The PDK used here is ASAP7 with modified .lib files: the timing, capacitance and power values were changed, while the .lef, .gds and wire RC files are unchanged. All results below are for the modified .lib, and differ from what the original PDK gives.

[config.mk]
export PLATFORM = asap7
export DESIGN_NAME = conv_tap_accumulator
export DESIGN_NICKNAME = d
export VERILOG_FILES = /design/src/rtl/conv_tap_accumulator.sv
export SDC_FILE = /design/constraint.sdc
export NUM_CORES = 1
export LEC_CHECK = 0
export BUFFER_PORTS_ARGS = -buffer_cell BUFx3_ASAP7_75t_R
export CORE_ASPECT_RATIO = 0.9
export CORE_MARGIN = 1
export CORE_UTILIZATION = 34
export CORNER = TC
export DETAILED_ROUTE_END_ITERATION = 8
export HOLD_SLACK_MARGIN = 8.0
export PLACE_DENSITY_LB_ADDON = 0.1
export SYNTH_ARGS = -nofsm -noshare
export SYNTH_HDL_FRONTEND = slang
export SYNTH_SLANG_ARGS = --single-unit
export TC_NLDM_LIB_FILES = /design/modified/asap7sc7p5t_AO_RVT_TT_nldm_211120.lib /design/modified/asap7sc7p5t_INVBUF_RVT_TT_nldm_220122.lib /design/modified/asap7sc7p5t_OA_RVT_TT_nldm_211120.lib /design/modified/asap7sc7p5t_SIMPLE_RVT_TT_nldm_211120.lib /design/modified/asap7sc7p5t_SEQ_RVT_TT_nldm_220123.lib
[constraint.sdc]
# times in ps, capacitances in fF
create_clock -name i_clk -period 690 [get_ports i_clk]
set_input_delay 34.5 -clock i_clk [delete_from_list [all_inputs] [get_ports i_clk]]
set_output_delay 34.5 -clock i_clk [all_outputs]
set_load 1 [all_outputs]
[src/rtl/conv_tap_accumulator.sv]
// conv_tap_accumulator
// Sums TAPS signed products plus a bias per window, then rounds
// (round-half-up), arithmetic-shifts, saturates and optionally applies ReLU.
// The result appears three cycles after the last-tap input cycle.
//
// Ports:
//   i_clk      clock, rising edge
//   i_reset    synchronous active-high reset
//   i_valid    one tap per asserted cycle
//   i_product  signed product, sampled when i_valid=1
//   i_bias     signed bias in product scale, sampled on tap 0 only
//   i_relu_en  ReLU enable, sampled on the last tap of a window
//   i_flush    discard the partial window (a same-cycle tap becomes tap 0)
//   o_out      signed activation, holds between pulses
//   o_valid    one-cycle pulse per completed window
//   o_sat      clamp occurred for o_out; 0 whenever o_valid=0
module conv_tap_accumulator #(
  parameter int unsigned PROD_WIDTH = 36,
  parameter int unsigned TAPS       = 9,
  parameter int unsigned ACC_WIDTH  = 40,
  parameter int unsigned FRAC_SHIFT = 14,
  parameter int unsigned OUT_WIDTH  = 18
) (
  input  logic                  i_clk,
  input  logic                  i_reset,
  input  logic                  i_valid,
  input  logic [PROD_WIDTH-1:0] i_product,
  input  logic [PROD_WIDTH-1:0] i_bias,
  input  logic                  i_relu_en,
  input  logic                  i_flush,
  output logic [OUT_WIDTH-1:0]  o_out,
  output logic                  o_valid,
  output logic                  o_sat
);

  localparam int unsigned CNT_W = (TAPS > 1) ? $clog2(TAPS) : 1;
  localparam int unsigned EXT_W = ACC_WIDTH - PROD_WIDTH;
  localparam logic [CNT_W-1:0] LAST_TAP = CNT_W'(TAPS - 1);
  localparam logic signed [ACC_WIDTH-1:0] RND_HALF = ACC_WIDTH'(1) << (FRAC_SHIFT - 1);
  localparam logic signed [ACC_WIDTH-1:0] OUT_MAX =
    {{(ACC_WIDTH - OUT_WIDTH + 1){1'b0}}, {(OUT_WIDTH - 1){1'b1}}};
  localparam logic signed [ACC_WIDTH-1:0] OUT_MIN =
    {{(ACC_WIDTH - OUT_WIDTH + 1){1'b1}}, {(OUT_WIDTH - 1){1'b0}}};

  // Stage 1: tap accumulation
  logic [CNT_W-1:0]            tap_cnt_q, tap_cnt_d;
  logic signed [ACC_WIDTH-1:0] acc_q, acc_d;
  logic signed [ACC_WIDTH-1:0] sum_q, sum_d;
  logic                        sum_v_q, sum_v_d;
  logic                        relu_q, relu_d;
  // Stage 2: round and shift; ReLU enable travels with its window
  logic signed [ACC_WIDTH-1:0] rnd_q, rnd_d;
  logic                        rnd_v_q, rnd_v_d;
  logic                        rnd_relu_q, rnd_relu_d;
  // Stage 3: saturate and ReLU
  logic [OUT_WIDTH-1:0]        out_q, out_d;
  logic                        valid_q, valid_d;
  logic                        sat_q, sat_d;

  // Datapath helpers
  logic [CNT_W-1:0]            cur_cnt;
  logic signed [ACC_WIDTH-1:0] prod_ext, bias_ext, acc_base, acc_next, rnd_sum;
  logic                        ovf_hi, ovf_lo;
  logic [OUT_WIDTH-1:0]        clamped;

  // A flush makes the current tap (if any) tap 0 of a fresh window
  assign cur_cnt  = i_flush ? '0 : tap_cnt_q;
  assign prod_ext = {{EXT_W{i_product[PROD_WIDTH-1]}}, i_product};
  assign bias_ext = {{EXT_W{i_bias[PROD_WIDTH-1]}}, i_bias};
  assign acc_base = (cur_cnt == '0) ? bias_ext : acc_q;
  assign acc_next = acc_base + prod_ext;

  assign rnd_sum  = sum_q + RND_HALF;

  assign ovf_hi   = rnd_q > OUT_MAX;
  assign ovf_lo   = rnd_q < OUT_MIN;
  assign clamped  = ovf_hi ? OUT_MAX[OUT_WIDTH-1:0] :
                    ovf_lo ? OUT_MIN[OUT_WIDTH-1:0] : rnd_q[OUT_WIDTH-1:0];

  // Next-state logic for all three stages
  always_comb begin
    tap_cnt_d  = tap_cnt_q;
    acc_d      = acc_q;
    sum_d      = sum_q;
    sum_v_d    = 1'b0;
    relu_d     = relu_q;
    rnd_d      = rnd_q;
    rnd_v_d    = sum_v_q;
    rnd_relu_d = rnd_relu_q;
    out_d      = out_q;
    valid_d    = rnd_v_q;
    sat_d      = 1'b0;

    if (i_flush) begin
      tap_cnt_d = '0;
    end
    if (i_valid) begin
      if (cur_cnt == LAST_TAP) begin
        tap_cnt_d = '0;
        sum_d     = acc_next;
        sum_v_d   = 1'b1;
        relu_d    = i_relu_en;
      end else begin
        tap_cnt_d = cur_cnt + CNT_W'(1);
        acc_d     = acc_next;
      end
    end

    if (sum_v_q) begin
      rnd_d      = rnd_sum >>> FRAC_SHIFT;
      rnd_relu_d = relu_q;
    end

    if (rnd_v_q) begin
      out_d = (rnd_relu_q && clamped[OUT_WIDTH-1]) ? '0 : clamped;
      sat_d = ovf_hi | ovf_lo;
    end
  end

  // State registers
  always_ff @(posedge i_clk) begin
    if (i_reset) begin
      tap_cnt_q  <= '0;
      acc_q      <= '0;
      sum_q      <= '0;
      sum_v_q    <= 1'b0;
      relu_q     <= 1'b0;
      rnd_q      <= '0;
      rnd_v_q    <= 1'b0;
      rnd_relu_q <= 1'b0;
      out_q      <= '0;
      valid_q    <= 1'b0;
      sat_q      <= 1'b0;
    end else begin
      tap_cnt_q  <= tap_cnt_d;
      acc_q      <= acc_d;
      sum_q      <= sum_d;
      sum_v_q    <= sum_v_d;
      relu_q     <= relu_d;
      rnd_q      <= rnd_d;
      rnd_v_q    <= rnd_v_d;
      rnd_relu_q <= rnd_relu_d;
      out_q      <= out_d;
      valid_q    <= valid_d;
      sat_q      <= sat_d;
    end
  end

  assign o_out   = out_q;
  assign o_valid = valid_q;
  assign o_sat   = sat_q;

endmodule

[asap7_excerpts/config.mk]
# Excerpt of asap7/config.mk
# The design's config.mk overrides what is set with ?=.
export DONT_USE_CELLS          = *x1p*_ASAP7* *xp*_ASAP7*
export DONT_USE_CELLS          += SDF* ICG*
export IO_PLACER_H             ?= M4
export IO_PLACER_V             ?= M5
export PLACE_DENSITY ?= 0.60
export MIN_ROUTING_LAYER       ?= M2
export MIN_CLK_ROUTING_LAYER   ?= M4
export MAX_ROUTING_LAYER       ?= M7
[asap7_excerpts/tech.lef]
# Excerpt of asap7/lef/asap7_tech_1x_201209.lef
LAYER M2
  TYPE ROUTING ;
  DIRECTION HORIZONTAL ;
  WIDTH 0.018 ;
  PITCH 0.045 0.036 ;
END M2
LAYER M3
  TYPE ROUTING ;
  DIRECTION VERTICAL ;
  PITCH 0.036 ;
  WIDTH 0.018 ;
END M3
LAYER M4
  TYPE ROUTING ;
  DIRECTION HORIZONTAL ;
  PITCH 0.048 ;
  WIDTH 0.024 ;
END M4
LAYER M5
  TYPE ROUTING ;
  DIRECTION VERTICAL ;
  PITCH 0.048 ;
  WIDTH 0.024 ;
END M5
LAYER M6
  TYPE ROUTING ;
  DIRECTION HORIZONTAL ;
  PITCH 0.064 ;
  WIDTH 0.032 ;
END M6
LAYER M7
  TYPE ROUTING ;
  DIRECTION VERTICAL ;
  PITCH 0.064 ;
  WIDTH 0.032 ;
  TYPE ROUTING ;
  DIRECTION VERTICAL ;
END M7
# Excerpt of asap7/lef/asap7sc7p5t_28_R_1x_220121a.lef
SITE asap7sc7p5t
  CLASS CORE ;
  SIZE 0.054 BY 0.270 ;
END asap7sc7p5t
[asap7_excerpts/setRC.tcl]
# Excerpt of asap7/setRC.tcl
# Resistance in kohm and capacitance in fF, per um of wire. Final timing uses extracted values instead.
set_layer_rc -layer M2 -resistance 4.62311E-02 -capacitance 1.84542E-01
set_layer_rc -layer M3 -resistance 3.63251E-02 -capacitance 1.53955E-01
set_layer_rc -layer M4 -resistance 2.03083E-02 -capacitance 1.89434E-01
set_layer_rc -layer M5 -resistance 1.93005E-02 -capacitance 1.71593E-01
set_layer_rc -layer M6 -resistance 1.18619E-02 -capacitance 1.76146E-01
set_layer_rc -layer M7 -resistance 1.25311E-02 -capacitance 1.47030E-01
set_wire_rc -signal -resistance 3.23151E-02 -capacitance 1.73323E-01
set_wire_rc -clock -resistance 5.13971E-02 -capacitance 1.44549E-01
[asap7_excerpts/modified/cells.lib]
/* modified .lib (not the original values) */
/* Excerpt of the modified library that the flow read. Cells: for some kinds of gate, the type with
   the most total area after synthesis of run 1. Some cells of the worst setup path after layout of
   run 1 are included. Some of that path's arcs have their delay table, with only the index points
   near the path's slews and loads. Further tables are examples, with their first few index points
   only. Units and nominal conditions, the same in each file, are given once. Everything else is
   left out. */
/* /design/modified/asap7sc7p5t_AO_RVT_TT_nldm_211120.lib (modified) */
library (asap7sc7p5t_AO_RVT_TT_nldm_211120) {
  delay_model : table_lookup;
  capacitive_load_unit (1,ff);
  leakage_power_unit : "1pW";
  time_unit : "1ps";
  voltage_unit : "1V";
  nom_voltage : 0.7;
  lu_table_template (delay_template_7x7_x1) {
    variable_1 : input_net_transition;
    variable_2 : total_output_net_capacitance;
  }
  cell (AO21x1_ASAP7_75t_R) {
    area : 0.08748;
    leakage_power () {
      value : 179.573;
    }
    pin (Y) {
      direction : output;
      function : "(A1 * A2) + (B)";
      max_capacitance : 46.08;
      timing () {
        related_pin : "A1";
        timing_sense : positive_unate;
        timing_type : combinational;
        cell_rise (delay_template_7x7_x1) {
          index_1 ("5, 10, 20");
          index_2 ("0.72, 1.44");
          values ( \
            "15.9871, 19.1249", \
            "17.0494, 20.1857", \
            "19.0007, 22.1403" \
          );
        }
      }
    }
    pin (A1) {
      direction : input;
      capacitance : 0.67835;
    }
    pin (A2) {
      direction : input;
      capacitance : 0.695424;
    }
    pin (B) {
      direction : input;
      capacitance : 0.696299;
    }
  }
}
/* /design/modified/asap7sc7p5t_INVBUF_RVT_TT_nldm_220122.lib (modified) */
library (asap7sc7p5t_INVBUF_RVT_TT_nldm_211120) {
  lu_table_template (delay_template_7x7_x1) {
    variable_1 : input_net_transition;
    variable_2 : total_output_net_capacitance;
  }
  cell (BUFx2_ASAP7_75t_R) {
    area : 0.0729;
    leakage_power () {
      value : 171.897;
    }
    pin (Y) {
      direction : output;
      function : "A";
      max_capacitance : 92.16;
    }
    pin (A) {
      direction : input;
      capacitance : 0.470166;
    }
  }
  cell (BUFx3_ASAP7_75t_R) {
    area : 0.08748;
    pin (Y) {
      direction : output;
      function : "A";
      max_capacitance : 92.16;
      timing () {
        related_pin : "A";
        timing_sense : positive_unate;
        timing_type : combinational;
        cell_rise (delay_template_7x7_x1) {
          index_1 ("40, 80");
          index_2 ("23.04, 46.08");
          values ( \
            "64.4713, 99.7312", \
            "72.8967, 108.238" \
          );
        }
      }
    }
    pin (A) {
      direction : input;
      capacitance : 0.554039;
    }
  }
  cell (INVx1_ASAP7_75t_R) {
    area : 0.04374;
    leakage_power () {
      value : 59.8558;
    }
    pin (Y) {
      direction : output;
      function : "!A";
      max_capacitance : 46.08;
      timing () {
        related_pin : "A";
        timing_sense : negative_unate;
        timing_type : combinational;
        cell_rise (delay_template_7x7_x1) {
          index_1 ("5, 10, 20");
          index_2 ("0.72, 1.44");
          values ( \
            "5.94015, 8.46348", \
            "7.48145, 9.98967", \
            "9.97015, 13.131" \
          );
        }
      }
    }
    pin (A) {
      direction : input;
      capacitance : 0.557935;
    }
  }
}
/* /design/modified/asap7sc7p5t_OA_RVT_TT_nldm_211120.lib (modified) */
library (asap7sc7p5t_OA_RVT_TT_nldm_211120) {
  lu_table_template (delay_template_7x7_x1) {
    variable_1 : input_net_transition;
    variable_2 : total_output_net_capacitance;
  }
  power_lut_template (power_template_7x7_x1) {
    variable_1 : input_transition_time;
    variable_2 : total_output_net_capacitance;
  }
  cell (OAI21x1_ASAP7_75t_R) {
    area : 0.11664;
    leakage_power () {
      value : 222.735;
    }
    pin (Y) {
      direction : output;
      function : "(!A1 * !A2) + (!B)";
      max_capacitance : 46.08;
      timing () {
        related_pin : "A1";
        timing_sense : negative_unate;
        timing_type : combinational;
        cell_rise (delay_template_7x7_x1) {
          index_1 ("20, 40");
          index_2 ("2.88, 5.76");
          values ( \
            "27.5318, 40.4508", \
            "35.1387, 48.3749" \
          );
        }
      }
      internal_power () {
        related_pin : "B";
        when : "(!A1 * A2)";
        rise_power (power_template_7x7_x1) {
          index_1 ("5, 10, 20");
          index_2 ("0.72, 1.44, 2.88");
          values ( \
            "0.63243, 0.639222, 0.650137", \
            "0.614008, 0.62631, 0.630782", \
            "0.606003, 0.609598, 0.623781" \
          );
        }
      }
    }
    pin (A1) {
      direction : input;
      capacitance : 0.967788;
    }
    pin (A2) {
      direction : input;
      capacitance : 0.828672;
    }
    pin (B) {
      direction : input;
      capacitance : 1.0881;
    }
  }
}
/* /design/modified/asap7sc7p5t_SIMPLE_RVT_TT_nldm_211120.lib (modified) */
library (asap7sc7p5t_SIMPLE_RVT_TT_nldm_211120) {
  lu_table_template (delay_template_7x7_x1) {
    variable_1 : input_net_transition;
    variable_2 : total_output_net_capacitance;
  }
  power_lut_template (power_template_7x7_x1) {
    variable_1 : input_transition_time;
    variable_2 : total_output_net_capacitance;
  }
  cell (AND2x2_ASAP7_75t_R) {
    area : 0.08748;
    leakage_power () {
      value : 223.181;
    }
    pin (Y) {
      direction : output;
      function : "(A * B)";
      max_capacitance : 92.16;
    }
    pin (A) {
      direction : input;
      capacitance : 0.420494;
    }
    pin (B) {
      direction : input;
      capacitance : 0.4579;
    }
  }
  cell (AND4x1_ASAP7_75t_R) {
    area : 0.10206;
    pin (Y) {
      direction : output;
      function : "(A * B * C * D)";
      max_capacitance : 46.08;
      timing () {
        related_pin : "B";
        timing_sense : positive_unate;
        timing_type : combinational;
        cell_rise (delay_template_7x7_x1) {
          index_1 ("20, 40, 80, 160");
          index_2 ("2.88, 5.76, 11.52, 23.04");
          values ( \
            "33.8902, 43.7134, 62.2299, 98.6656", \
            "37.3498, 47.2401, 65.772, 102.226", \
            "42.8482, 52.8982, 71.616, 108.068", \
            "50.3079, 60.4041, 79.2575, 116.1" \
          );
        }
      }
    }
    pin (A) {
      direction : input;
      capacitance : 0.517319;
    }
    pin (B) {
      direction : input;
      capacitance : 0.480693;
    }
    pin (C) {
      direction : input;
      capacitance : 0.477894;
    }
    pin (D) {
      direction : input;
      capacitance : 0.493968;
    }
  }
  cell (MAJx2_ASAP7_75t_R) {
    area : 0.13122;
    leakage_power () {
      value : 273.331;
    }
    pin (Y) {
      direction : output;
      function : "(A * B) + (A * C) + (B * C)";
      max_capacitance : 92.16;
      timing () {
        related_pin : "A";
        timing_sense : positive_unate;
        timing_type : combinational;
        cell_rise (delay_template_7x7_x1) {
          index_1 ("5, 10, 20");
          index_2 ("1.44, 2.88, 5.76");
          values ( \
            "26.6039, 31.3247, 39.3402", \
            "28.4149, 33.1263, 41.1414", \
            "32.386, 37.079, 45.0932" \
          );
        }
      }
    }
    pin (A) {
      direction : input;
      capacitance : 0.525904;
    }
    pin (B) {
      direction : input;
      capacitance : 0.992385;
    }
    pin (C) {
      direction : input;
      capacitance : 0.843929;
    }
  }
  cell (NAND2x1_ASAP7_75t_R) {
    area : 0.08748;
    leakage_power () {
      value : 203.455;
    }
    pin (Y) {
      direction : output;
      function : "(!A) + (!B)";
      max_capacitance : 46.08;
      timing () {
        related_pin : "A";
        timing_sense : negative_unate;
        timing_type : combinational;
        cell_fall (delay_template_7x7_x1) {
          index_1 ("40, 80");
          index_2 ("1.44, 2.88, 5.76");
          values ( \
            "19.0816, 25.1633, 35.8926", \
            "24.0001, 31.7833, 44.6698" \
          );
        }
      }
      internal_power () {
        related_pin : "B";
        rise_power (power_template_7x7_x1) {
          index_1 ("5, 10, 20");
          index_2 ("0.72, 1.44");
          values ( \
            "0.321866, 0.334669", \
            "0.309203, 0.319235", \
            "0.296677, 0.30431" \
          );
        }
      }
    }
    pin (A) {
      direction : input;
      capacitance : 1.15851;
    }
    pin (B) {
      direction : input;
      capacitance : 1.15869;
    }
  }
  cell (NOR2x1_ASAP7_75t_R) {
    area : 0.08748;
    leakage_power () {
      value : 162.484;
    }
    pin (Y) {
      direction : output;
      function : "(!A * !B)";
      max_capacitance : 46.08;
    }
    pin (A) {
      direction : input;
      capacitance : 0.951292;
    }
    pin (B) {
      direction : input;
      capacitance : 0.966321;
    }
  }
  cell (NOR3x1_ASAP7_75t_R) {
    area : 0.16038;
    pin (Y) {
      direction : output;
      function : "(!A * !B * !C)";
      max_capacitance : 46.08;
      timing () {
        related_pin : "C";
        timing_sense : negative_unate;
        timing_type : combinational;
        cell_fall (delay_template_7x7_x1) {
          index_1 ("20, 40, 80");
          index_2 ("0.72, 1.44");
          values ( \
            "21.5834, 24.932", \
            "29.093, 33.2035", \
            "39.66, 45.2658" \
          );
        }
      }
    }
    pin (A) {
      direction : input;
      capacitance : 1.25005;
    }
    pin (B) {
      direction : input;
      capacitance : 1.2143;
    }
    pin (C) {
      direction : input;
      capacitance : 1.17344;
    }
  }
  cell (OR3x1_ASAP7_75t_R) {
    area : 0.08748;
    leakage_power () {
      value : 169.913;
    }
    pin (Y) {
      direction : output;
      function : "(A) + (B) + (C)";
      max_capacitance : 46.08;
      timing () {
        related_pin : "B";
        timing_sense : positive_unate;
        timing_type : combinational;
        cell_fall (delay_template_7x7_x1) {
          index_1 ("10, 20, 40, 80");
          index_2 ("0.72, 1.44");
          values ( \
            "39.4274, 44.3756", \
            "42.7332, 47.6834", \
            "48.916, 53.9265", \
            "58.2237, 63.4899" \
          );
        }
      }
    }
    pin (A) {
      direction : input;
      capacitance : 0.627;
    }
    pin (B) {
      direction : input;
      capacitance : 0.586246;
    }
    pin (C) {
      direction : input;
      capacitance : 0.586549;
    }
  }
  cell (XNOR2x2_ASAP7_75t_R) {
    area : 0.16038;
    leakage_power () {
      value : 463.613;
    }
    pin (Y) {
      direction : output;
      function : "(A * B) + (!A * !B)";
      max_capacitance : 92.16;
      timing () {
        related_pin : "A";
        timing_sense : positive_unate;
        timing_type : combinational;
        when : "B";
        cell_rise (delay_template_7x7_x1) {
          index_1 ("5, 10");
          index_2 ("1.44, 2.88");
          values ( \
            "19.4394, 22.72", \
            "20.4643, 23.7446" \
          );
        }
      }
    }
    pin (A) {
      direction : input;
      capacitance : 1.23527;
    }
    pin (B) {
      direction : input;
      capacitance : 1.19424;
    }
  }
}
/* /design/modified/asap7sc7p5t_SEQ_RVT_TT_nldm_220123.lib (modified) */
library (asap7sc7p5t_SEQ_RVT_TT_nldm_220123) {
  lu_table_template (delay_template_7x7) {
    variable_1 : input_net_transition;
    variable_2 : total_output_net_capacitance;
  }
  power_lut_template (passive_power_template_7x1) {
    variable_1 : input_transition_time;
  }
  cell (DFFHQNx1_ASAP7_75t_R) {
    area : 0.2916;
    leakage_power () {
      value : 328.524;
    }
    pin (QN) {
      direction : output;
      function : "IQN";
      max_capacitance : 46.08;
      timing () {
        related_pin : "CLK";
        timing_sense : non_unate;
        timing_type : rising_edge;
        cell_rise (delay_template_7x7) {
          index_1 ("5, 10, 20, 40");
          index_2 ("2.88, 5.76");
          values ( \
            "66.8583, 81.7628", \
            "68.7991, 83.7016", \
            "72.449, 87.3527", \
            "78.5067, 93.4056" \
          );
        }
      }
    }
    pin (CLK) {
      direction : input;
      capacitance : 0.569683;
      internal_power () {
        when : "(!D * !QN)";
        fall_power (passive_power_template_7x1) {
          index_1 ("5, 10, 20");
          values ( \
            "0.912401, 0.906944, 0.897565" \
          );
        }
      }
    }
    pin (D) {
      direction : input;
      capacitance : 0.670586;
    }
    ff (IQN,IQNN) {
      clocked_on : "CLK";
      next_state : "!D";
    }
  }
}
Results with the modified .lib:
After elaboration in Yosys (flattened, before gate mapping)
Cells that the tools add are included.
Widths: inputs -> output; s select.
{"block": "word_totals", "inputBits": 77, "out_inout_bits": 20, "wordCells": 35, "regBits": 134}
{"block": "classes", "reduce_logical": 6, "n_eq_ne": 1, "mux": 8, "order_cmp": 2, "addsub": 3, "bitwise": 4}
{"cell": "$mux 18", "n": 3}
{"cell": "$add 40x15->40 const B", "n": 1}
{"cell": "$add 40x36->40", "n": 1}
{"cell": "$mux 40", "n": 1}
{"cell": "$gt 26x18->1 const B", "n": 1}
{"cell": "$lt 26x18->1 const B", "n": 1}
{"cell": "$mux 4", "n": 3}
{"cell": "$add 4x1->4 const B", "n": 1}
{"cell": "$eq 4x4->1 const B", "n": 1}
{"cell": "$logic_not 4->1", "n": 1}
{"cell": "$reduce_and 2->1", "n": 2}
{"cell": "$reduce_or 2->1", "n": 2}
{"cell": "$not 1->1", "n": 3}
{"cell": "$logic_and 1x1->1", "n": 1}
{"cell": "$mux 1", "n": 1}
{"cell": "$or 1x1->1", "n": 1}

Depth between registers and ports, before layout
Gate-level depths: netlist of run 1.
{"block": "logic_depth", "word_depth": 5, "mapped_depth": 19, "depth_no_buf": 14}

Worst setup path after synthesis of run 1
No wires, ideal clock.
{"block": "synth_path", "path_kind": "register to register", "start": "register sum_q[14]", "end": "register rnd_q[24]", "period_less_slack_ps": 643.4, "path_stages_with_launch": 11, "setup_ps": 24.2, "required_ps": 665.8, "n_path_buf": 0, "arrival_ps": 619.2, "path_slack_ps": 46.6, "cell_sequence": "DFFHQNx1 OR5x1 OR5x1 OR5x1 OR3x1 OR4x1 OR3x1 XOR2x2 NAND2x1 OA21x2 NOR2x1"}
{"block": "synth_between", "elab_chain_len": 1}
{"item": "start, declared", "line": "48", "text": "logic signed [ACC_WIDTH-1:0] sum_q, sum_d;"}
{"item": "start signal, assigned", "line": "137", "text": "sum_q <= sum_d;"}
{"item": "$add 40x15->40", "line": "73", "text": "assign rnd_sum = sum_q + RND_HALF;"}
{"item": "end signal, assigned", "line": "140", "text": "rnd_q <= rnd_d;"}
{"item": "end, declared", "line": "52", "text": "logic signed [ACC_WIDTH-1:0] rnd_q, rnd_d;"}
No other way between the ends.
A chain may end at the register's enable or synchronous reset.

Worst setup path in the final report of run 1
{"block": "layout_path", "start": "register tap_cnt_q[0]", "end": "register sum_q[30]"}
{"block": "layout_between", "elab_chain_len": 4, "word_cells_on_any_way": 6, "classes_between": "1 x add/sub; 1 x eq/ne; 2 x mux; 2 x reduce/logical"}
{"item": "start, declared", "line": "46", "text": "logic [CNT_W-1:0] tap_cnt_q, tap_cnt_d;"}
{"item": "start signal, assigned", "line": "135", "text": "tap_cnt_q <= tap_cnt_d;"}
{"item": "$mux 4 *"}
{"item": "$logic_not 4->1", "line": "70", "text": "assign acc_base = (cur_cnt == '0) ? bias_ext : acc_q;"}
{"item": "$mux 40", "line": "70"}
{"item": "$add 40x36->40", "line": "71", "text": "assign acc_next = acc_base + prod_ext;"}
Every way passes the cells marked *; elsewhere a longest branch is shown, timed or not.

The excerpt's cells in the synthesized netlist of run 1
{"cell": "DFFHQNx1", "n": 121, "area_um2": 35.284}
{"cell": "OAI21x1", "n": 90, "area_um2": 10.498}
{"cell": "NAND2x1", "n": 101, "area_um2": 8.835}
{"cell": "OR3x1", "n": 95, "area_um2": 8.311}
{"cell": "BUFx2", "n": 106, "area_um2": 7.727}
{"cell": "AND2x2", "n": 75, "area_um2": 6.561}
{"cell": "AND4x1", "n": 59, "area_um2": 6.022}
{"cell": "NOR2x1", "n": 67, "area_um2": 5.861}
{"cell": "INVx1", "n": 124, "area_um2": 5.424}
{"cell": "XNOR2x2", "n": 26, "area_um2": 4.170}
{"cell": "MAJx2", "n": 31, "area_um2": 4.068}
{"cell": "AO21x1", "n": 44, "area_um2": 3.849}
{"cell": "NOR3x1", "n": 24, "area_um2": 3.849}
{"cell": "BUFx3", "n": 1, "area_um2": 0.087}
{"cell": "other types (23)", "n": 387, "area_um2": 45.081}
{"cell": "total", "n": 1351, "area_um2": 155.627}

Worst setup path after layout of run 1, arc by arc
Extracted parasitics: loads include the wires, and delays are computed at the effective capacitance, not at the whole load.
{"block": "layout_path_start", "path_kind": "register to register", "launch_clk_at_ps": 90.5}
{"cell": "DFFHQNx1", "arc": "CLK to QN", "edges": "rise to rise", "wire_delay_in_ps": 0.0, "in_slew_ps": 15.0, "load_cap_fF": 4.64, "cell_delay_ps": 79.5}
{"cell": "AND4x1", "arc": "B to Y", "edges": "rise to rise", "wire_delay_in_ps": 0.4, "in_slew_ps": 60.0, "load_cap_fF": 8.62, "cell_delay_ps": 58.4}
{"cell": "BUFx3", "arc": "A to Y", "edges": "rise to rise", "wire_delay_in_ps": 0.2, "in_slew_ps": 69.2, "load_cap_fF": 34.36, "cell_delay_ps": 78.6}
{"cell": "OR4x1", "arc": "D to Y", "edges": "rise to rise", "wire_delay_in_ps": 20.1, "in_slew_ps": 146.3, "load_cap_fF": 1.09, "cell_delay_ps": 54.9}
{"cell": "AND4x1", "arc": "B to Y", "edges": "rise to rise", "wire_delay_in_ps": 0.0, "in_slew_ps": 21.4, "load_cap_fF": 5.67, "cell_delay_ps": 43.3}
{"cell": "NAND2x1", "arc": "A to Y", "edges": "rise to fall", "wire_delay_in_ps": 0.7, "in_slew_ps": 47.0, "load_cap_fF": 3.40, "cell_delay_ps": 28.1}
{"cell": "OR5x1", "arc": "A to Y", "edges": "fall to fall", "wire_delay_in_ps": 0.6, "in_slew_ps": 39.9, "load_cap_fF": 1.30, "cell_delay_ps": 67.0}
{"cell": "OR3x1", "arc": "B to Y", "edges": "fall to fall", "wire_delay_in_ps": 0.1, "in_slew_ps": 28.8, "load_cap_fF": 0.64, "cell_delay_ps": 44.9}
{"cell": "AND4x1", "arc": "C to Y", "edges": "fall to fall", "wire_delay_in_ps": 0.1, "in_slew_ps": 16.3, "load_cap_fF": 6.20, "cell_delay_ps": 29.5}
{"cell": "OAI21x1", "arc": "A1 to Y", "edges": "fall to rise", "wire_delay_in_ps": 1.9, "in_slew_ps": 39.0, "load_cap_fF": 4.06, "cell_delay_ps": 40.1}
{"cell": "NOR3x1", "arc": "C to Y", "edges": "rise to fall", "wire_delay_in_ps": 0.2, "in_slew_ps": 54.2, "load_cap_fF": 0.65, "cell_delay_ps": 32.4}
{"cell": "OR3x1", "arc": "B to Y", "edges": "fall to fall", "wire_delay_in_ps": 0.0, "in_slew_ps": 30.4, "load_cap_fF": 0.71, "cell_delay_ps": 45.8}
{"block": "layout_path_end", "arrival_ps": 717.5, "required_ps": 770.3, "path_slack_ps": 52.7}

Results with the modified .lib:
==> summary.txt, run 1 <==
final worst path period need: 637 ps
post-synth net total: 1429
Synth async-reset ratio: 0%
total CTS buffers: 17
Max FO, Critical Path: 40
Mean Syn Cell Area: 0.115 um2
WS Path Type: flop to flop
leading cell type by number of instances after synthesis: INVx1
initial DRC count: 236
Core ar.: 450 um2
first-pass GRT wire length: 6070 um
Final Max Slew Viols: 0
CP Launch Type: flop
WL final: 3970 um
via count: 12.1k
CTS tree: done
register area: 35.3 um2
final hold vios: 0
Yosys top cell by area: DFFHQNx1
Worst setup EP type: flop
Port-buffer cells: 96
Final #Nets: 1466
top cells by area, synth: DFFHQNx1, OAI21x1, OA21x2
Routed WL per cell: 2.56 um
VDD IR max: 3520 uV
end of the worst register-to-register path: sum_q[30]$_SDFFE_PP0P_
ANT nets after route: 0
DR vias/cell: 7.81
reg2reg setup slack: 53 ps
layout cell share with drive strength beyond 1: 36.3%
Final setup viols: 0
Placed Area: 162 um2
share of the synthesized area in the top cell type: 22.7%
synth warn: 1
H-tree level count: 4
Final TNS setup: 0 ps
final setup margin: 52.7 ps
reg-to-reg startpoint: tap_cnt_q[0]$_SDFF_PP0_
worst hold stages: 4
RSZ-0062 raised after global routing: false
Ant. Diodes: 0
I/O pin count: 97
row cnt: 74
Total Routing Usage GR: 8.73%
Syn Inst Count: 1351
Num Clock Sinks: 121
clock latency on the worst-skew pair: 91 ps
fmax: 1.57 GHz
Pwr Density: 6130 mW/mm2
Tightest Hold Check Type: primary input to flop
fin crit share: 92.4%
Crit. Startpoint: tap_cnt_q[0]$_SDFF_PP0_
CP Data Arrival Time: 718 ps
Hold Path Origin: i_product[1]
status: finished clean
gpl congestion: 0.569
post-synth cell types: 37
commonest register cell after synthesis: DFFHQNx1
drt first pass iters: 4
Min-Delay Endpoint: acc_q[1]$_SDFFE_PP0P_
worst slew pin tran: 258 ps
Clock Skew: 8.26 ps
Worst Path Required: 770 ps
Starting Density: 34.6%
die area: 547 um2
max cap viols: 0
Commonest cells post-synth: INVx1, DFFHQNx1, BUFx2, OA21x2, NAND2x1
CTS Root Cell: BUFx8
pre-CTS setup slack: 67.3 ps
vias in the first global route: 10.8k
Synth Cell Area: 156 um2
Pleak: 229 nW
design area: 171 um2
die height: 22.3 um
area of the multi-input gates: 107 um2
largest net degree at the start of global routing: 42
Relative slew margins: 19.3%
drt drc: 0
length in cells of the worst reg-to-reg path: 11
area grow syn2layout: 9.82%
Filler Cells Inserted: 2299
flops & latches, synth: 121
Min Hold Slack: 13.3 ps
postcts setup bufs: 0
Clock transition at path regs: 15 ps
Clock Path Buffers: 2
chip width: 24.6 um
GR Overflow Total: 0
register area share after synthesis: 22.7%
detailed placement HPWL: 3060 um
[cells in the final DEF (no fill, tap or decap), drive strengths merged, types with 19 or more instances in the layout]
cell type,netlist,layout
BUF,107,142
INV,124,134
DFFHQN,121,121
OA21,102,102
NAND2,101,101
OR3,95,95
OAI21,90,90
AND2,75,75
NOR2,67,67
AND4,59,59
OR4,53,53
AO21,44,44
OA211,40,40
OR2,38,38
AND3,33,33
MAJ,31,31
XNOR2,26,26
NOR3,24,24
XOR2,19,19
[power by group]
| part | switching, mW | internal, mW |
|---|---|---|
| Combinational | 0.123 | 0.170 |
| Sequential | 0.00938 | 0.350 |
| Clock | 0.124 | 0.271 |
| Total | 0.256 | 0.792 |
[state kept, by name, summed over array words and instances (netlist names)]
| signal | count |
|---|---|
| acc_q | 40 |
| sum_q | 27 |
| tap_cnt_q | 4 |
| o_valid | 1 |
| rnd_v_q | 1 |
| rnd_v_d | 1 |
| relu_q | 1 |
| rnd_q | 26 |
| rnd_relu_q | 1 |
| o_out | 18 |
| o_sat | 1 |
[per-stage QoR]
step                utilization, %  instances  power (mW)
global route                  38.0       1549        1.07
global placement              36.1       1508       0.662
detailed placement            36.1       1508       0.662
finish                        38.0       1549        1.05
floorplan                        -       1351       0.627
CTS                           38.0       1549        1.05
[worst max-delay path, stage by stage, from the launching register on]
cell	delay, ps
DFFHQNx1	80
AND4x1	58
BUFx3	79
OR4x1	55
AND4x1	43
NAND2x1	28
OR5x1	67
OR3x1	45
AND4x1	29
OAI21x1	40
NOR3x1	32
OR3x1	46
[cell type report]
class                           count  share of cell area (%)
Multi-Input combinational cell    999                    62.7
Sequential cell                   121                    20.6
Timing Repair Buffer              125                    6.43
Inverter                          124                    3.17
Clock buffer                       17                    3.11
Tap cell                          148                    2.53
Clock inverter                     15                    1.44
[how the worst max path moves through the flow]
| stage | endpoint | slack (ps) | depth (start not counted) |
|---|---|---|---|
| 2_1_floorplan | rnd_q[24]$_SDFFE_PP0P_ | 47 | 10 |
| 3_3_place_gp | rnd_q[24]$_SDFFE_PP0P_ | 69 | 10 |
| 3_5_place_dp | rnd_q[24]$_SDFFE_PP0P_ | 67 | 10 |
| 4_1_cts | rnd_q[24]$_SDFFE_PP0P_ | 59 | 10 |
| 5_1_grt | sum_q[30]$_SDFFE_PP0P_ | 26 | 11 |
| 6_report | sum_q[30]$_SDFFE_PP0P_ | 53 | 11 |
[metal layers]
metal | global-route usage [%] | wire, um | vias to the layer above
M2 | 23.1 | 1910 | 6692
M4 | 2.41 | 249 | 52
M3 | 15.8 | 1760 | 505
M1 | - | - | 4841
M7 | 0 | 0 | -
M5 | 1.27 | 47 | 0
M6 | 0 | 0 | 0
[kinds of logic after synthesis]
logic type | Yosys count | synth area share, %
compound gates | 356 | 26.7
xor+xnor | 45 | 4.64
fa+ha+maj | 32 | 2.74
buf+inv | 231 | 8.51
flops | 121 | 22.7
simple gates | 566 | 34.7
[repair_timing]
item,CTS,global route
hold buffers,9,0
resized for setup,0,0
endpoints found under the hold margin,10,0
Power figures use the tool's default switching activity.
==> run 2, diff against run 1 <==
--- a/config.mk
+++ b/config.mk
@@ -5,6 +5,7 @@
 export SDC_FILE = /design/constraint.sdc
 export NUM_CORES = 1
 export LEC_CHECK = 0
+export ABC_AREA = 1
 export BUFFER_PORTS_ARGS = -buffer_cell BUFx3_ASAP7_75t_R
 export CORE_ASPECT_RATIO = 0.9
 export CORE_MARGIN = 1
Results with the modified .lib:
==> summary.txt, run 2 <==
status: finished clean
max cap viols: 0
Non-Filler Instances: 1544
Clock Skew: 6.74 ps
Final TNS setup: 0 ps
fin crit share: 81.8%
Num Clock Sinks: 121
Top Registers: acc_q (40), sum_q (27), rnd_q (26)
I/O pin count: 97
Clock transition at path regs: 14 ps
leading cell type by number of instances after synthesis: INVx1
commonest non-fill, non-tap cell in the layout: INVx1
adder-cell share of the synthesized area: 0.144%
Starting Density: 34.4%
Syn Inst Count: 1309
Final setup viols: 0
xor/xnor cell area share of the yosys netlist: 5.48%
end of the worst register-to-register path: sum_q[38]$_SDFFE_PP0P_
flops & latches, synth: 121
most used routing layer: M2
Final #Nets: 1468
Clk pwr share: 37.1%
final worst path period need: 564 ps
drt first pass iters: 4
commonest non-fill, non-tap cells in the layout: INVx1, AOI21x1, AND2x2, DFFHQNx1, OAI21x1
pre-CTS setup slack: 141 ps
Filler Cells Inserted: 2204
die area: 501 um2
first-pass GRT wire length: 5270 um
fmax: 1.77 GHz
length in cells of the worst reg-to-reg path: 16
Port-buffer cells: 96
CP Data Arrival Time: 629 ps
Routed WL per cell: 2.21 um
reg-to-reg startpoint: tap_cnt_q[2]$_SDFF_PP0_
Pwr Density: 6510 mW/mm2
Worst setup EP type: flop
Yosys top cell by area: DFFHQNx1
register area share after synthesis: 25.0%
Commonest cells post-synth: INVx1, AOI21x1, AND2x2, DFFHQNx1, OAI21x1
ANT nets after route: 0
synth warn: 1
Synth async-reset ratio: 0%
WL final: 3410 um
CP Launch Type: flop
Core ar.: 411 um2
Cells after DPL: 1501
WS Path Type: flop to flop
M2 Use GR: 22.5%
largest net degree at the start of global routing: 49
commonest register cell after synthesis: DFFHQNx1
worst slew pin tran: 238 ps
RSZ-0062 raised after global routing: false
final hold vios: 0
post-synth cell types: 35
switching part of the total: 24.3%
GR Overflow Total: 0
chip width: 23.5 um
Synth Cell Area: 141 um2
Tightest Hold Check Type: primary input to flop
CTS Root Cell: BUFx8
top cells by area, synth: DFFHQNx1, AOI21x1, OAI21x1
DR vias/cell: 6.85
Psw: 0.251 mW
detailed placement HPWL: 2750 um
Simple-Gate Fraction of Synth Area: 23.5%
critical path capture point: sum_q[38]$_SDFFE_PP0P_
H-tree level count: 4
Worst Path Required: 755 ps
initial DRC count: 180
clock latency on the worst-skew pair: 90 ps
Ant. Diodes: 0
Total Routing Usage GR: 8.40%
M3 Track Usage GR: 15.0%
Reg power frac: 34.6%
Internal Power: 0.781 mW
max reg flops: 40
postcts setup bufs: 0
reg2reg setup slack: 126 ps
gpl congestion: 0.584
compound-gate portion of the synthesized area: 33.9%
layout cell share with drive strength beyond 1: 28.7%
Min Hold Slack: 10.7 ps
Max FO, Critical Path: 48
Relative slew margins: 25.7%
Crit. Startpoint: tap_cnt_q[2]$_SDFF_PP0_
VDD IR max: 3850 uV
total CTS buffers: 17
row cnt: 71
die height: 21.3 um
Pleak: 208 nW
Final Max Slew Viols: 0
area grow syn2layout: 12.2%
Clock Path Buffers: 2
CTS tree: done
post-synth net total: 1387
via count: 10.6k
share of the synthesized area in the top cell type: 25.0%
Comb power frac: 28.3%
final setup margin: 126 ps
vias in the first global route: 9572
Mean Syn Cell Area: 0.108 um2
Biggest register: acc_q
main combinational cell family by area after synthesis: compound AO/OA/AOI/OAI gates
M4 global-route usage: 1.94%
drt drc: 0
[run 2: cell count changes in the layout (fill, tap and decap cells not counted), moves of 28 or more]
cell / before / now
AO21x1: 43 / 83
AOI21x1: 18 / 133
AND2x2: 75 / 126
INVx1: 125 / 276
OR2x2: 38 / 3
OR4x1: 53 / 1
OAI21x1: 90 / 118
OA211x2: 40 / 2
OR3x1: 95 / 3
OA21x2: 102 / 60
AND3x1: 33 / 100
MAJx2: 31 / 0
AND4x1: 59 / 3
NAND2x1: 101 / 46
[run 2: through the flow]
step | power, mW | area (um2) | util, %
floorplan | 0.618 | 141 | -
global placement | 0.659 | 150 | 36.6
detailed placement | 0.658 | 150 | 36.6
CTS | 1.04 | 158 | 38.5
global route | 1.06 | 158 | 38.6
finish | 1.03 | 158 | 38.6
[run 2: area by class of cell]
cell class              count  area [um2]  share of cell area (%)
well taps                 142        4.14                    2.61
clock inverters            14        2.06                    1.30
clock buffers              17        5.31                    3.35
repair buffers            119        10.4                    6.53
flip-flops and latches    121        35.3                    22.3
multi-input cells         851        89.0                    56.2
inverters                 280        12.3                    7.79
[run 2: how the worst min path moves through the flow]
stage | depth (start not counted) | startpoint | slack [ps] | to
after floorplan | 1 | i_relu_en | 42 | relu_q$_SDFFE_PP0P_
after global placement | 1 | sum_q[21]$_SDFFE_PP0P_ | 60 | sum_q[21]$_SDFFE_PP0P_
after detailed placement | 1 | sum_q[17]$_SDFFE_PP0P_ | 60 | sum_q[17]$_SDFFE_PP0P_
after CTS | 4 | i_product[35] | 9 | acc_q[39]$_SDFFE_PP0P_
after global routing | 5 | i_valid | 9 | tap_cnt_q[1]$_SDFF_PP0_
final | 5 | i_valid | 11 | tap_cnt_q[1]$_SDFF_PP0_
[run 2: what timing repair did]
item | CTS | global route
endpoints found under the setup margin | 0 | 0
hold buffers | 11 | 1
endpoints found under the hold margin | 31 | 1
gates resized for setup | 0 | 0
[run 2: logic make-up after synthesis]
logic type	Yosys count
buf+inv	337
fa+ha+maj	1
xor+xnor	48
flops	121
simple gates	368
compound gates	434
[run 2: worst max-delay path, stage by stage, from the launching register on]
cell,delay (ps)
DFFHQNx1,71
AOI21x1,50
INVx2,59
BUFx6f,59
AND3x1,27
OAI21x1,27
AND2x2,24
AND2x2,20
AND2x2,21
INVx1,8
OAI21x1,13
INVx1,8
AND2x2,20
OAI21x1,32
AOI21x1,18
XOR2x2,32
OAI21x1,16
[run 2: power groups by stage]
stage                     combinational [mW]  clock [mW]  sequential [mW]
after floorplan                        0.252           0            0.366
after global placement                 0.291           0            0.368
after detailed placement               0.291           0            0.367
after CTS                              0.293       0.386            0.357
after global routing                   0.303       0.395            0.357
final                                  0.292       0.382            0.357
[run 2: per-layer routing]
metal	vias to the layer above	part of all wire [%]	wire [um]
M7	-	0	0
M6	0	0	0
M5	0	2.0	69
M4	78	4.9	166
M3	420	44	1500
M2	5710	49	1670
M1	4374	-	-
==> run 3, diff against run 2 <==
==> constraint.sdc (replaced) <==
# times in ps, capacitances in fF
create_clock -name i_clk -period 490 [get_ports i_clk]
set_input_delay 24.5 -clock i_clk [delete_from_list [all_inputs] [get_ports i_clk]]
set_output_delay 24.5 -clock i_clk [all_outputs]
set_load 1 [all_outputs]
Results with the modified .lib:
==> summary.txt, run 3 (same netlist as run 2, synthesis figures left out) <==
first-pass GRT wire length: 5260 um
Clock transition at path regs: 16 ps
VDD IR max: 6220 uV
detailed placement HPWL: 2790 um
RSZ-0062 raised after global routing: true
Final Max Slew Viols: 0
postcts setup bufs: 0
initial DRC count: 188
H-tree level count: 4
WL final: 3470 um
CP Data Arrival Time: 545 ps
Filler Cells Inserted: 2146
Placed Area: 152 um2
Internal Power: 1.10 mW
Crit. Startpoint: tap_cnt_q[2]$_SDFF_PP0_
total CTS buffers: 17
via count: 10.7k
chip width: 23.5 um
Starting Density: 34.4%
fmax: 2.07 GHz
Tot Pwr: 1.46 mW
Max FO, Critical Path: 30
register area: 35.3 um2
Biggest register: acc_q
critical path capture point: sum_q[33]$_SDFFE_PP0P_
final hold vios: 0
die height: 21.3 um
CTS tree: done
DR vias/cell: 6.79
Ant. Diodes: 0
clock latency on the worst-skew pair: 89 ps
status: finished clean
Psw: 0.355 mW
Pwr Density: 9070 mW/mm2
Final #Nets: 1496
Comb power frac: 28.6%
reg2reg setup slack: 8 ps
commonest non-fill, non-tap cells in the layout: INVx1, AOI21x1, AND2x2, DFFHQNx1, OAI21x1
Relative slew margins: 27.7%
GR Overflow Total: 0
fin crit share: 98.5%
drt first pass iters: 4
switching part of the total: 24.3%
Final setup viols: 0
Num Clock Sinks: 121
Port-buffer cells: 96
area grow syn2layout: 13.9%
I/O pin count: 97
end of the worst register-to-register path: sum_q[33]$_SDFFE_PP0P_
Clk pwr share: 37.0%
design area: 161 um2
row cnt: 71
area of the multi-input gates: 89.0 um2
vias in the first global route: 9843
drt drc: 0
layout cell share with drive strength beyond 1: 30.3%
WS Path Type: flop to flop
CP Launch Type: flop
Total Routing Usage GR: 8.38%
Tightest Hold Check Type: primary input to flop
CTS Root Cell: BUFx8
gpl congestion: 0.577
Clock Skew: 6.53 ps
Clock Path Buffers: 2
max reg flops: 40
Routed WL per cell: 2.21 um
Worst setup EP type: flop
worst slew pin tran: 231 ps
die area: 501 um2
largest net degree at the start of global routing: 39
Core ar.: 411 um2
Top Registers: acc_q (40), sum_q (27), rnd_q (26)
length in cells of the worst reg-to-reg path: 16
ANT nets after route: 0
final worst path period need: 482 ps
commonest non-fill, non-tap cell in the layout: INVx1
Worst Path Required: 552 ps
reg-to-reg startpoint: tap_cnt_q[2]$_SDFF_PP0_
max cap viols: 0
Reg power frac: 34.5%
Min Hold Slack: 11.1 ps
final core occ: 39.2%
Pleak: 213 nW
[run 3: stage by stage]
step                setup TNS (ps)  cells  setup WS, ps
finish                           0   1572          7.59
global route                 -2.87   1572         -1.66
CTS                              0   1572          19.5
detailed placement               0   1516          27.6
global placement                 0   1516          28.2
floorplan                        0   1309         0.247
[run 3: cell type report]
class / count / area share, %
clock buffers: 17 / 3.30
clock inverters: 14 / 1.13
inverters: 280 / 7.67
multi-input cells: 851 / 55.3
flip-flops and latches: 121 / 21.9
well taps: 142 / 2.57
repair buffers: 147 / 8.09
[run 3: metal layers]
metal | vias to the layer above | routed length, um | track usage (%)
M7 | - | 0 | 0
M3 | 405 | 1550 | 15.5
M1 | 4428 | - | -
M2 | 5760 | 1620 | 21.4
M4 | 76 | 216 | 2.31
M6 | 0 | 0 | 0
M5 | 0 | 79 | 1.67
[run 3: worst max-delay path, stage by stage, from the launching register on]
cell and delay (ps):
DFFHQNx1 72, AOI21x1 32, INVx2 24, BUFx6f 35, BUFx6f 41, AO21x1 24
AO21x1 27, AND2x2 23, AND2x2 20, AND2x2 19, INVx2 8, NOR2x1 20
AOI21x1 13, AND2x2 18, OAI21x1 14, XOR2x2 32, OAI21x1 16
[run 3: worst min-delay path by stage]
| stage | start | cells after the start | to |
|---|---|---|---|
| 2_1_floorplan | i_relu_en | 1 | relu_q$_SDFFE_PP0P_ |
| 3_3_place_gp | i_relu_en | 2 | relu_q$_SDFFE_PP0P_ |
| 3_5_place_dp | i_relu_en | 2 | relu_q$_SDFFE_PP0P_ |
| 4_1_cts | i_reset | 2 | o_out[13]$_SDFFE_PP0P_ |
| 5_1_grt | i_bias[0] | 6 | acc_q[0]$_SDFFE_PP0P_ |
| 6_report | i_reset | 2 | o_out[13]$_SDFFE_PP0P_ |
[run 3: what timing repair did]
| action | in CTS | in global routing |
|---|---|---|
| hold buffers | 25 | 0 |
| gates resized for setup | 0 | 1 |
| endpoints found under the setup margin | 0 | 3 |
| endpoints found under the hold margin | 37 | 0 |
[run 3: power groups by stage]
stage	logic [mW]	registers, mW	clock network, mW
global route	0.432	0.503	0.557
finish	0.417	0.503	0.539
detailed placement	0.412	0.517	0
CTS	0.417	0.503	0.546
global placement	0.413	0.517	0
floorplan	0.355	0.515	0
